### src/rtl/arbiter2_rr.sv
`default_nettype none
// ============================================================================
//  Module   : arbiter2_rr
//  Purpose  : Two-channel round-robin arbiter with bounded grant tenure.
//             A grant is issued one cycle after a request is sampled in IDLE.
//             It is held until the holder raises done, or until it has lasted
//             HOLD_MAX cycles. A forced release produces a one-cycle timeout
//             pulse. Every release is followed by a single idle bubble.
//  Ports    : clk         - sole clock, rising edge
//             rst         - synchronous active-high reset
//             req0/req1   - level-sensitive channel requests
//             done        - holder releases the grant (only looked at in GRANT)
//             grant_valid - a grant is active this cycle
//             grant_sel   - granted channel index (decoder select, held in IDLE)
//             timeout     - one-cycle pulse after a forced release
//  Revision : 1.0 - initial release
// ============================================================================
module arbiter2_rr #(
   parameter int HOLD_MAX = 8,
   parameter int CNT_W    = 4
) (
   input  logic clk,
   input  logic rst,
   input  logic req0,
   input  logic req1,
   input  logic done,
   output logic grant_valid,
   output logic grant_sel,
   output logic timeout
);

   typedef enum logic [0:0] {
      ST_IDLE  = 1'b0,
      ST_GRANT = 1'b1
   } state_t;

   localparam logic [CNT_W-1:0] C_CNT_LAST = CNT_W'(HOLD_MAX - 1);

   state_t           state_q,    state_d;
   logic             grant_sel_q, grant_sel_d;
   logic             timeout_q,  timeout_d;
   logic             last_sel_q, last_sel_d;
   logic [CNT_W-1:0] cnt_q,      cnt_d;
   logic             pick_sel;

   // On contention the channel that did not win last time is chosen; with a
   // single request that channel wins regardless of history.
   assign pick_sel = (req0 & req1) ? ~last_sel_q : req1;

   always_comb begin
      state_d     = state_q;
      grant_sel_d = grant_sel_q;
      timeout_d   = 1'b0;
      last_sel_d  = last_sel_q;
      cnt_d       = cnt_q;
      case (state_q)
         ST_IDLE: begin
            if (req0 | req1) begin
               state_d     = ST_GRANT;
               grant_sel_d = pick_sel;
               last_sel_d  = pick_sel;
               cnt_d       = '0;
            end
         end
         ST_GRANT: begin
            // done wins over the tenure limit, so a coincident done never
            // reports a timeout.
            if (done) begin
               state_d = ST_IDLE;
            end else if (cnt_q == C_CNT_LAST) begin
               state_d   = ST_IDLE;
               timeout_d = 1'b1;
            end else begin
               cnt_d = cnt_q + CNT_W'(1);
            end
         end
         default: begin
            state_d = ST_IDLE;
         end
      endcase
   end

   always_ff @(posedge clk) begin
      if (rst) begin
         state_q     <= ST_IDLE;
         grant_sel_q <= 1'b0;
         timeout_q   <= 1'b0;
         last_sel_q  <= 1'b1;   // first contention after reset favours channel 0
         cnt_q       <= '0;
      end else begin
         state_q     <= state_d;
         grant_sel_q <= grant_sel_d;
         timeout_q   <= timeout_d;
         last_sel_q  <= last_sel_d;
         cnt_q       <= cnt_d;
      end
   end

   // All outputs come straight from flops (a one-bit state flop for valid).
   assign grant_valid = (state_q == ST_GRANT);
   assign grant_sel   = grant_sel_q;
   assign timeout     = timeout_q;

endmodule
`default_nettype wire
### config.mk
export PLATFORM = asap7
export DESIGN_NAME = arbiter2_rr
export DESIGN_NICKNAME = d
export VERILOG_FILES = /design/src/rtl/arbiter2_rr.sv
export SDC_FILE = /design/constraint.sdc
export NUM_CORES = 1
export LEC_CHECK = 0
export BUFFER_PORTS_ARGS = -buffer_cell BUFx4_ASAP7_75t_R
export CORE_MARGIN = 2.5
export CORE_UTILIZATION = 30
export CORNER = TC
export CTS_CLUSTER_SIZE = 40
export DETAILED_ROUTE_END_ITERATION = 16
export PLACE_DENSITY = 0.5
export SETUP_SLACK_MARGIN = 30.0
export SYNTH_ARGS = -nofsm -noshare
export SYNTH_HDL_FRONTEND = slang
export SYNTH_SLANG_ARGS = --single-unit
### constraint.sdc
# times in ps, capacitances in fF
create_clock -name clk -period 440 [get_ports clk]
set_clock_uncertainty 20 [all_clocks]
set_input_delay 88 -clock clk [delete_from_list [all_inputs] [get_ports clk]]
set_output_delay 88 -clock clk [all_outputs]
set_load 3 [all_outputs]
Word level (Yosys, flattened, before mapping)
Cells that the tools add are included.
- register bits: 8
- bits in latches: 0
- bits in writable memories: 0
- memory bits (read-only): 0
- input port bits: 5
- output and inout port bits: 3
- logic and storage cells: 27
- memories kept: 0
- $add $sub $neg: 1
- multiply operators: 0
- divide/modulo/power cells: 0
- magnitude comparators: 0
- eq/ne operators: 4
- shifts and indexed selects: 0
- muxes and demuxes: 10
- bitwise operators: 4
- reductions and logical operators: 3
- operators with widths (cell ; count):
    4-bit 2-to-1 mux ; 3
    4-bit one-hot mux with 2 select lines ; 1
    2-bit inequality test, second input constant ; 3
    1-bit 2-to-1 mux ; 5
    4-bit by 1-bit adder with 4-bit output, second input constant ; 1
    4-bit by 3-bit == test with 1-bit output, second input constant ; 1
    3-bit AND reduction ; 1
    3-bit OR reduction ; 1
    1-bit inverter ; 2
    1-bit one-hot mux with 2 select lines ; 1
    2-bit AND reduction ; 1
    1-bit AND ; 1
    1-bit bitwise OR ; 1

Longest topological paths before layout
Gate-level depths: netlist of the first run.
- depth after elaboration: 4
- gate-level depth with buffers: 5
- mapped depth without buffers: 4

Least setup slack after synthesis of the first run
Ideal clock, no wire load.
- path type: reg-to-reg
- start: register cnt_q[0]
- end: register cnt_q[2]
- library setup time: 21.0 ps
- arrival: 173.6 ps
- required time: 399.0 ps
- setup slack: 225.4 ps
- cell stages (with the launch flop): 5
- buffers on the path: 0
- clock period less this slack: 214.6 ps
- cell sequence: DFFHQNx1 > OR2x2 > OA31x2 > OR3x1 > AOI21x1
- cells in the longest elaborated chain, start to end: 4
- elaborated cells on any way between the ends: 7
- those cells by class: 1 x add/sub; 2 x eq/ne; 3 x mux; 1 x reduce/logical
- RTL lines (element ; line ; source):
    start, declared ; 43 ; logic [CNT_W-1:0] cnt_q, cnt_d;
    start signal, assigned ; 95 ; cnt_q <= cnt_d;
    4-bit by 1-bit adder with 4-bit output ; 74 ; cnt_d = cnt_q + CNT_W'(1);
    4-bit 2-to-1 mux ; 70 ; end else if (cnt_q == C_CNT_LAST) begin
    4-bit 2-to-1 mux ; 68 ; if (done) begin
    4-bit one-hot mux with 2 select lines ; 56 ; case (state_q)
Several ways; a longest one is shown, not always the timed one. The select of a mux whose other input is x is not followed.
A chain may end at the register's enable or synchronous reset.

Worst setup path in the final report of the first run
- start: register state_q (netlist: grant_valid)
- end: output port grant_valid
- RTL lines (element ; line ; source):
    start, declared ; 39 ; state_t state_q, state_d;
    start signal, assigned ; 91 ; state_q <= state_d;
    end, declared ; 27 ; output logic grant_valid,
No word-level cell between the ends.

==> metrics.log, run 1 <==
[metrics] Site Rows: 15
[metrics] die area: ~90 um2
[metrics] Final Hold Violating Endpoints: 0
[metrics] Setup violations, final: 0
[metrics] area share of the largest cell type after synthesis: 0.389
[metrics] average wire per standard cell: 1.31 um
[metrics] number of global-route vias before repair: 430
[metrics] number of buffers added by the clock tree synthesis step: 3
[metrics] Mapped Area: 5.99 um2
[metrics] total vias in the final route: 401
[metrics] global-route total usage across every layer: 0.0160
[metrics] Layout Nets: 62
[metrics] post-CTS setup buffer count: 0
[metrics] number of register bits inferred by synthesis: 8
[metrics] biggest area consumer among synthesized cells: DFFHQNx1
[metrics] iteration count of the initial detailed-routing pass: 2
[metrics] via density per instance: 4.72
[metrics] fraction of final layout cells with drive strength greater than 1: 0.382
[metrics] cell types occupying the most area after synthesis: DFFHQNx1 39%, AOI21x1 7.8%, NOR2x1 7.3%
[metrics] arrival time reported for the critical path endpoint: 196 ps
[metrics] number of antenna-violating nets in the routed design: 0
[metrics] max-slew violation count: 0
[metrics] detailed router's first-iteration violation count: 10
[metrics] Final HPWL DP: 89.3 um
[metrics] Worst Max-Slew Pin Slew: 90.4 ps
[metrics] Syn Inst Count: 47
[metrics] maximum fanout along the worst path: 10
[metrics] aggregate global routing overflow: 0
[metrics] Final min period: 304 ps
[metrics] status: finished clean
[metrics] vertical extent of the die: 9.47 um
[metrics] clock tree from TritonCTS: done
[metrics] Clk Latency, worst-skew pair: 37 ps
[metrics] hold crit path type: register to register
[metrics] Leak Pwr: a little over 6 nW
[metrics] CTS sink count: 8
[metrics] effective utilization at floorplan: 0.334
[metrics] number of diodes: 0
[metrics] number of max-cap violations: 0
[metrics] clock tree root buffer cell: BUFx2
[metrics] post-CTS sizing: 0
[metrics] accumulated negative setup slack: 0 ps
[metrics] final weighted congestion of routability-driven global placement: 0.464
[metrics] cell area power density: 6040 nW/um2
[metrics] maximum achievable frequency: around 3.3 GHz
[metrics] Yosys cell types: 17
[metrics] maximum level of the CTS H-tree: 1
[metrics] I/O pin cnt: 8
[metrics] global-route wire length before repair: 176 um
[metrics] core area: 17.9 um2
[metrics] buffer depth of the longest clock path: 2
[metrics] pin count of the biggest net entering global routing: 11
[metrics] buffers added on ports: 7
[metrics] Avg Synthesized Cell Area: 0.127 um2
[metrics] DRC violation count after routing: 0
[metrics] Total Routed Length: 111 um
[metrics] warning count from the yosys run: 1
[metrics] headroom to the max-slew limit: 0.718
[metrics] sequential area share after synthesis: 0.389
[metrics] Horiz. Die Dim: 9.47 um
[metrics] worst ir drop on vdd: ~1100 uV
[metrics] Worst Path Required: ~330 ps
[metrics] endpoint type of the worst setup path: primary output
[metrics] Final Cycle Share: 0.691
[metrics] area grow syn2layout: 26.5%
[metrics] critical path type: register to primary output
[metrics] final hold slack: 34.7 ps
[metrics] clock transition at the registers of the reported paths: 16 ps
[metrics] hold_buf cts: 0
[metrics] RSZ-0062 raised after global routing: false
[metrics] Worst setup SP type: register
[metrics] Mapped Nets: 52
-- stage by stage --
step	setup WS (ps)	area, um2	utilization	total power [W]	std cells
final	136	7.58	0.423	0.0000458	85
after global placement	179	7.36	0.411	0.0000323	82
after global routing	129	7.58	0.423	0.0000474	85
after detailed placement	178	7.36	0.411	0.0000322	82
after floorplan	225	5.99	-	0.0000303	47
after CTS	134	7.58	0.423	0.0000463	85
-- area by class of cell --
type | count | area, um2
Timing Repair Buffer | 7 | 0.714
Clock buffer | 3 | 0.219
Multi-Input combinational cell | 29 | 3.09
Tap cell | 30 | 0.875
Inverter | 8 | 0.350
Fill cell | 97 | 10.4
Sequential cell | 8 | 2.33
-- kinds of logic after synthesis --
family,synth area share
AOI/OAI and AO/OA,0.246
and+or+nand+nor,0.270
buffers and inverters,0.0949
DFF,0.389
-- metal layers --
layer / wire length [um] / track usage / vias up / part of all wire
M7: 0 / 0 / - / 0
M6: 0 / 0 / 0 / 0
M5: 5 / 0.0102 / 0 / 0.045
M4: 11 / 0.0146 / 3 / 0.099
M3: 46 / 0.0245 / 8 / 0.41
M2: 47 / 0.0309 / 216 / 0.42
M1: - / - / 174 / -
-- report_power, final --
part | switching [W] | internal (W)
sequential | 0.00000147 | 0.0000227
clock | 0.00000737 | 0.00000698
combinational | 0.00000356 | 0.00000370
total | 0.0000124 | 0.0000334
-- cell usage after synthesis --
library cell / number
AOI22x1: 1
OA21x2: 4
NOR2x1: 5
OR4x2: 2
OR2x2: 1
BUFx6f: 1
INVx1: 8
OA31x2: 1
OR3x1: 4
AOI21x1: 4
AND4x1: 1
BUFx2: 1
AND3x1: 1
OA211x2: 2
DFFHQNx1: 8
NOR2x2: 1
NAND2x1: 2
-- worst paths after layout --
kind	depth (start not counted)	slack [ps]	end	startpoint
worst max register to register	4	202	cnt_q[1]	grant_valid
worst max-delay path	2	136	grant_valid	grant_valid
worst min register to register	1	35	timeout	cnt_q[3]
worst min-delay path	1	35	timeout	cnt_q[3]
-- state kept, by name, summed over array words and instances (netlist names) --
signal / flops
timeout: 1
grant_sel: 1
cnt_q: 4
last_sel_q: 1
grant_valid: 1
-- critical path, cell delays in order, from the launching register on --
cell,delay (ps)
DFFHQNx1,89
INVx1,31
BUFx4,38
-- cell usage in the layout (no fill, tap or decap), drive strengths merged --
cell type,count
OR2,1
OR4,2
OA21,4
BUF,10
OA211,2
INV,8
AOI21,4
OR3,4
AND4,1
OA31,1
NOR2,6
NAND2,2
DFFHQN,8
AND3,1
AOI22,1
No activity file was read; power rests on OpenSTA's default activity.
==> inputs of run 2 (changes only) <==
==> constraint.sdc (replaced) <==
# times in ps, capacitances in fF
create_clock -name clk -period 310 [get_ports clk]
set_clock_uncertainty 20 [all_clocks]
set_input_delay 62 -clock clk [delete_from_list [all_inputs] [get_ports clk]]
set_output_delay 62 -clock clk [all_outputs]
set_load 3 [all_outputs]
==> metrics.log, run 2 (synthesis gave the netlist of run 1 again) <==
[metrics] slowest stage cell on the critical path: DFFHQNx2 (was DFFHQNx1)
[metrics] most common cell after layout, fill and taps aside: INVx1
[metrics] iteration count of the initial detailed-routing pass: 2 (unchanged)
[metrics] Horiz. Die Dim: 9.47 um (unchanged)
[metrics] Leak Pwr: 6.21 nW (was 6.16 nW)
[metrics] global-route wire length before repair: 173 um (was 176 um)
[metrics] register ranked first by flip-flop count: cnt_q (unchanged)
[metrics] Site Rows: 15 (unchanged)
[metrics] critical path type: register to primary output (unchanged)
[metrics] total vias in the final route: 395 (was 401)
[metrics] cell area power density: 8500 nW/um2 (was 6040 nW/um2)
[metrics] maximum fanout along the worst path: 10 (unchanged)
[metrics] number of antenna-violating nets in the routed design: 0 (unchanged)
[metrics] crit path to: grant_valid (unchanged)
[metrics] DRC violation count after routing: 0 (unchanged)
[metrics] hold_buf cts: 0 (unchanged)
[metrics] Total Routed Length: 104 um (was 111 um)
[metrics] hold crit path type: input port to register (was register to register)
[metrics] clock transition at the registers of the reported paths: 15 ps (was 16 ps)
[metrics] net switching power figure: 0.0000171 W (was 0.0000124 W)
[metrics] Cell Int Power: 0.0000475 W (was 0.0000334 W)
[metrics] Setup violations, final: 0 (unchanged)
[metrics] area grow syn2layout: 26.8% (was 26.5%)
[metrics] Final Hold Violating Endpoints: 0 (unchanged)
[metrics] Worst Path Required: 228 ps (was 332 ps)
[metrics] relative contribution of combinational cells to total power: 0.159 (was 0.158)
[metrics] relative contribution of the clock network to total power: 0.307 (was 0.313)
[metrics] RSZ-0062 raised after global routing: false (unchanged)
[metrics] clock tree from TritonCTS: done (unchanged)
[metrics] Final min period: 265 ps
[metrics] post-CTS setup buffer count: 0 (unchanged)
[metrics] CTS sink count: 8 (unchanged)
[metrics] arrival time reported for the critical path endpoint: 183 ps (was 196 ps)
[metrics] status: finished clean (unchanged)
[metrics] maximum level of the CTS H-tree: 1 (unchanged)
[metrics] pin count of the biggest net entering global routing: 11 (unchanged)
[metrics] detailed router's first-iteration violation count: 4 (was 10)
[metrics] total of fill cells in the finished design: 103 (was 97)
[metrics] clock tree root buffer cell: BUFx2 (unchanged)
[metrics] fraction of final layout cells with drive strength greater than 1: 0.400 (was 0.382)
[metrics] launch point of the worst reg-to-reg path: grant_valid (unchanged)
[metrics] maximum achievable frequency: 3.77 GHz
[metrics] logic depth of the worst setup path including buffers: 2 (unchanged)
[metrics] logic depth of the worst register-to-register path: 4 (unchanged)
[metrics] headroom to the max-slew limit: 0.820 (was 0.718)
[metrics] highest-count cells in the layout ignoring fill and taps: 8 x INVx1, 7 x DFFHQNx1, 7 x BUFx4 (was 8 x INVx1, 8 x DFFHQNx1, 7 x BUFx4)
[metrics] via density per instance: 4.65 (was 4.72)
[metrics] overall power: 0.0000646 W (was 0.0000458 W)
[metrics] buffer depth of the longest clock path: 2 (unchanged)
[metrics] Final Cycle Share: 0.856
[metrics] kind of cell with the highest combined delay on the critical path: flip-flops (unchanged)
[metrics] die area: 89.7 um2 (unchanged)
[metrics] launch point of the critical path: grant_valid (unchanged)
[metrics] ordered list of cells on the worst path: INVx1 -> BUFx4 (unchanged)
[metrics] max-slew violation count: 0 (unchanged)
[metrics] global-route total usage across every layer: 0.0159 (was 0.0160)
[metrics] vertical extent of the die: 9.47 um (unchanged)
[metrics] worst ir drop on vdd: 1510 uV (was 1100 uV)
[metrics] Largest register FFs: 4 (unchanged)
[metrics] effective utilization at floorplan: 0.334 (unchanged)
[metrics] number of max-cap violations: 0 (unchanged)
[metrics] buffers added on ports: 7 (unchanged)
[metrics] Layout Nets: 62 (unchanged)
[metrics] Buf/Inv on CP: 2 (unchanged)
[metrics] average wire per standard cell: 1.22 um (was 1.31 um)
[metrics] number of buffers added by the clock tree synthesis step: 3 (unchanged)
[metrics] final weighted congestion of routability-driven global placement: 0.481 (was 0.464)
[metrics] r2r setup slk: 90 ps (was 202 ps)
[metrics] switching share of total power: 0.264 (was 0.271)
[metrics] endpoint type of the worst setup path: primary output (unchanged)
[metrics] number of global-route vias before repair: 414 (was 430)
[metrics] Clk Latency, worst-skew pair: 37 ps (about the same)
[metrics] Flop pwr share: 0.535 (was 0.528)
[metrics] endpoint of the most critical register-to-register path: cnt_q[1] (unchanged)
[metrics] core area: 17.9 um2 (unchanged)
[metrics] accumulated negative setup slack: 0 ps (unchanged)
[metrics] Worst setup SP type: register (unchanged)
[metrics] number of diodes: 0 (unchanged)
[metrics] I/O pin cnt: 8 (unchanged)
[metrics] delay contributed by the slowest stage of the critical path: 84 ps (was 89 ps)
[metrics] Final HPWL DP: 90 um (was 89.3 um)
[metrics] aggregate global routing overflow: 0 (unchanged)
[metrics] Worst Max-Slew Pin Slew: 57.6 ps (was 90.4 ps)
run 2: changes by cell type in the layout (fill, tap and decap cells not counted):
cell      delta
DFFHQNx1     -1
DFFHQNx2     +1
run 2: worst min path at each step:
stage | from | end | slack, ps | cells after the start
6_report | rst | cnt_q[2] | 27 | 2
5_1_grt | rst | cnt_q[1] | 26 | 2
4_1_cts | rst | cnt_q[1] | 26 | 2
3_5_place_dp | cnt_q[3] | timeout | 36 | 1
3_3_place_gp | cnt_q[3] | timeout | 36 | 1
2_1_floorplan | cnt_q[3] | timeout | 33 | 1
run 2: stage by stage:
step / hold WS [ps] / std cells / setup WS (ps) / utilization / area (um2)
CTS: 26.2 / 85 / 32.1 / 0.423 / 7.58
floorplan: 33.3 / 47 / 95.4 / - / 5.99
global route: 25.9 / 85 / 38.2 / 0.424 / 7.60
finish: 26.9 / 85 / 44.5 / 0.424 / 7.60
detailed placement: 35.6 / 82 / 69.0 / 0.411 / 7.36
global placement: 36.4 / 82 / 69.3 / 0.411 / 7.36
run 2: power by group through the flow:
stage / clock, W / combinational [W] / sequential, W
6_report: 0.0000198 / 0.0000103 / 0.0000345
5_1_grt: 0.0000206 / 0.0000108 / 0.0000346
4_1_cts: 0.0000199 / 0.0000104 / 0.0000344
3_5_place_dp: 0 / 0.0000104 / 0.0000353
3_3_place_gp: 0 / 0.0000105 / 0.0000354
2_1_floorplan: 0 / 0.00000891 / 0.0000342
run 2: repair_timing:
action                     4_1_cts  5_1_grt
setup endpoints to repair        0        1
resized for setup                0        1
hold endpoints to repair         0        0
run 2: cell type report:
type                            instances  area [um2]  share of cell area
Multi-Input combinational cell         29        3.09               0.407
Sequential cell                         8        2.35               0.309
Tap cell                               30       0.875               0.115
Timing Repair Buffer                    7       0.714              0.0940
Inverter                                8       0.350              0.0461
Clock buffer                            3       0.219              0.0288
run 2: layer usage:
layer / wire length, um / part of all wire / global-route usage
M7: 0 / 0 / 0
M3: 47 / 0.45 / 0.0258
M5: 6 / 0.058 / 0.0106
M4: 14 / 0.13 / 0.0160
M6: 0 / 0 / 0
M2: 37 / 0.36 / 0.0274
==> inputs of run 3 (changes only) <==
--- a/config.mk
+++ b/config.mk
@@ -6,12 +6,14 @@
 export NUM_CORES = 1
 export LEC_CHECK = 0
 export BUFFER_PORTS_ARGS = -buffer_cell BUFx4_ASAP7_75t_R
+export CORE_ASPECT_RATIO = 0.9
 export CORE_MARGIN = 2.5
 export CORE_UTILIZATION = 30
 export CORNER = TC
 export CTS_CLUSTER_SIZE = 40
 export DETAILED_ROUTE_END_ITERATION = 16
 export PLACE_DENSITY = 0.5
+export REMOVE_ABC_BUFFERS = 1
 export SETUP_SLACK_MARGIN = 30.0
 export SYNTH_ARGS = -nofsm -noshare
 export SYNTH_HDL_FRONTEND = slang
==> metrics.log, run 3 (synthesis gave the netlist of run 1 again) <==
[metrics] status: finished clean (unchanged)
[metrics] logic depth of the worst register-to-register path: 4 (unchanged)
[metrics] launch point of the critical path: grant_valid (unchanged)
[metrics] clock transition at the registers of the reported paths: 16 ps (was 15 ps)
[metrics] most common cell after layout, fill and taps aside: INVx1 (unchanged)
[metrics] worst ir drop on vdd: 1910 uV (was 1510 uV)
[metrics] pin count of the biggest net entering global routing: 11 (unchanged)
[metrics] number of buffers added by the clock tree synthesis step: 3 (unchanged)
[metrics] hold path start: rst (unchanged)
[metrics] I/O pin cnt: 8 (unchanged)
[metrics] max-slew violation count: 0 (unchanged)
[metrics] RSZ-0062 raised after global routing: false (unchanged)
[metrics] crit path to: grant_valid (unchanged)
[metrics] final weighted congestion of routability-driven global placement: 0.448 (was 0.481)
[metrics] maximum achievable frequency: 3.70 GHz (was 3.77 GHz)
[metrics] effective utilization at floorplan: 0.341 (was 0.334)
[metrics] via density per instance: 4.88 (was 4.65)
[metrics] relative contribution of the clock network to total power: 0.313 (was 0.307)
[metrics] endpoint type of the worst setup path: primary output (unchanged)
[metrics] post-CTS sizing: 1 (was 0)
[metrics] final core utilization: 0.429 (was 0.424)
[metrics] area grow syn2layout: 25.8% (was 26.8%)
[metrics] register ranked first by flip-flop count: cnt_q (unchanged)
[metrics] post-placement cell count: 80 (was 82)
[metrics] number of antenna-violating nets in the routed design: 0 (unchanged)
[metrics] Total Routed Length: 110 um (was 104 um)
[metrics] hold crit path type: input port to register (unchanged)
[metrics] global-route wire length before repair: 187 um (was 173 um)
[metrics] total of fill cells in the finished design: 96 (was 103)
[metrics] Flop pwr share: 0.529 (was 0.535)
[metrics] total vias in the final route: 405 (was 395)
[metrics] arrival time reported for the critical path endpoint: 188 ps (was 183 ps)
[metrics] buffer depth of the longest clock path: 2 (unchanged)
[metrics] relative contribution of combinational cells to total power: 0.158 (was 0.159)
[metrics] critical path type: register to primary output (unchanged)
[metrics] Final Hold Violating Endpoints: 0 (unchanged)
[metrics] cell area power density: 8660 nW/um2 (was 8500 nW/um2)
[metrics] global-route total usage across every layer: 0.0166 (was 0.0159)
[metrics] iteration count of the initial detailed-routing pass: 2 (unchanged)
[metrics] hold_buf cts: 0 (unchanged)
[metrics] clock tree root buffer cell: BUFx2 (unchanged)
[metrics] CTS sink count: 8 (unchanged)
[metrics] Worst Max-Slew Pin Slew: 59.0 ps (was 57.6 ps)
[metrics] Final min period: 270 ps (was 265 ps)
[metrics] count of placed standard cells in the final layout, fillers left out: 83 (was 85)
[metrics] core area: 17.6 um2 (was 17.9 um2)
[metrics] post-CTS setup buffer count: 0 (unchanged)
[metrics] aggregate global routing overflow: 0 (unchanged)
[metrics] endpoint of the most critical register-to-register path: cnt_q[2] (was cnt_q[1])
[metrics] Layout Nets: 62 (unchanged)
[metrics] die area: 89.7 um2 (about the same)
[metrics] switching share of total power: 0.272 (was 0.264)
[metrics] clock tree from TritonCTS: done (unchanged)
[metrics] final design area excluding fillers: 7.54 um2 (was 7.60 um2)
[metrics] Site Rows: 14 (was 15)
[metrics] Final HPWL DP: 91.8 um (was 90 um)
[metrics] accumulated negative setup slack: 0 ps (unchanged)
[metrics] headroom to the max-slew limit: 0.816 (was 0.820)
[metrics] Leak Pwr: 6.21 nW (unchanged)
[metrics] maximum level of the CTS H-tree: 1 (unchanged)
[metrics] detailed router's first-iteration violation count: 10 (was 4)
[metrics] DRC violation count after routing: 0 (unchanged)
[metrics] Horiz. Die Dim: 9.71 um (was 9.47 um)
[metrics] Worst Path Required: 228 ps (about the same)
[metrics] buffers added on ports: 7 (unchanged)
[metrics] vertical extent of the die: 9.24 um (was 9.47 um)
[metrics] highest-count cells in the layout ignoring fill and taps: 8 x INVx1, 7 x DFFHQNx1, 7 x BUFx4 (unchanged)
[metrics] Largest register FFs: 4 (unchanged)
[metrics] maximum fanout along the worst path: 10 (unchanged)
[metrics] number of diodes: 0 (unchanged)
[metrics] Cell Int Power: 0.0000475 W (about the same)
[metrics] average wire per standard cell: 1.33 um (was 1.22 um)
[metrics] area of placed instances: 7.30 um2 (was 7.36 um2)
[metrics] Clk Latency, worst-skew pair: 38 ps (was 37 ps)
[metrics] Setup violations, final: 0 (unchanged)
[metrics] launch point of the worst reg-to-reg path: grant_valid (unchanged)
[metrics] net switching power figure: 0.0000177 W (was 0.0000171 W)
[metrics] number of max-cap violations: 0 (unchanged)
[metrics] Final Cycle Share: 0.872 (was 0.856)
[metrics] r2r setup slk: 88 ps (was 90 ps)
[metrics] number of global-route vias before repair: 418 (was 414)
[metrics] Worst setup SP type: register (unchanged)
[metrics] fraction of final layout cells with drive strength greater than 1: 0.400 (unchanged)
-- run 3: cell counts in the layout (fill, tap and decap cells not counted) --
Identical to the previous run, type by type.
-- run 3: metal layers --
| layer | wire length (um) | share of wire | vias to the layer above | global-route usage |
|---|---|---|---|---|
| M7 | 0 | 0 | - | 0 |
| M6 | 0 | 0 | 0 | 0 |
| M5 | 9 | 0.082 | 0 | 0.00897 |
| M4 | 7 | 0.064 | 9 | 0.0131 |
| M3 | 44 | 0.40 | 11 | 0.0261 |
| M2 | 49 | 0.45 | 211 | 0.0344 |
| M1 | - | - | 174 | - |
-- run 3: power by group through the flow --
stage | clock (W) | sequential [W] | combinational, W
floorplan | 0 | 0.0000351 | 0.00000644
global placement | 0 | 0.0000353 | 0.0000103
finish | 0.0000204 | 0.0000345 | 0.0000103
global route | 0.0000220 | 0.0000346 | 0.0000109
CTS | 0.0000207 | 0.0000345 | 0.0000104
detailed placement | 0 | 0.0000354 | 0.0000104
-- run 3: layout make-up --
class,instances,area [um2],area share
Clock buffer,3,0.219,0.0290
Tap cell,28,0.816,0.108
Multi-Input combinational cell,29,3.09,0.410
Sequential cell,8,2.35,0.311
Inverter,8,0.350,0.0464
Timing Repair Buffer,7,0.714,0.0948
-- run 3: per-stage QoR --
step	worst slack [ps]	hold WS (ps)	power [W]
floorplan	80.0	33.3	0.0000416
global placement	70.6	37.8	0.0000456
detailed placement	67.4	36.6	0.0000458
CTS	38.9	24.2	0.0000656
global route	32.2	23.5	0.0000674
finish	39.6	24.4	0.0000653
-- run 3: worst max-delay path, stage by stage (launching register included) --
cell      delay (ps)
DFFHQNx2          84
INVx1             30
BUFx4             35
-- run 3: how the worst min path moves through the flow --
| stage | end | depth (start not counted) | slack, ps |
|---|---|---|---|
| 2_1_floorplan | timeout | 1 | 33 |
| 3_3_place_gp | timeout | 1 | 38 |
| 3_5_place_dp | timeout | 1 | 37 |
| 4_1_cts | cnt_q[1] | 2 | 24 |
| 5_1_grt | cnt_q[1] | 2 | 23 |
| 6_report | cnt_q[0] | 2 | 24 |
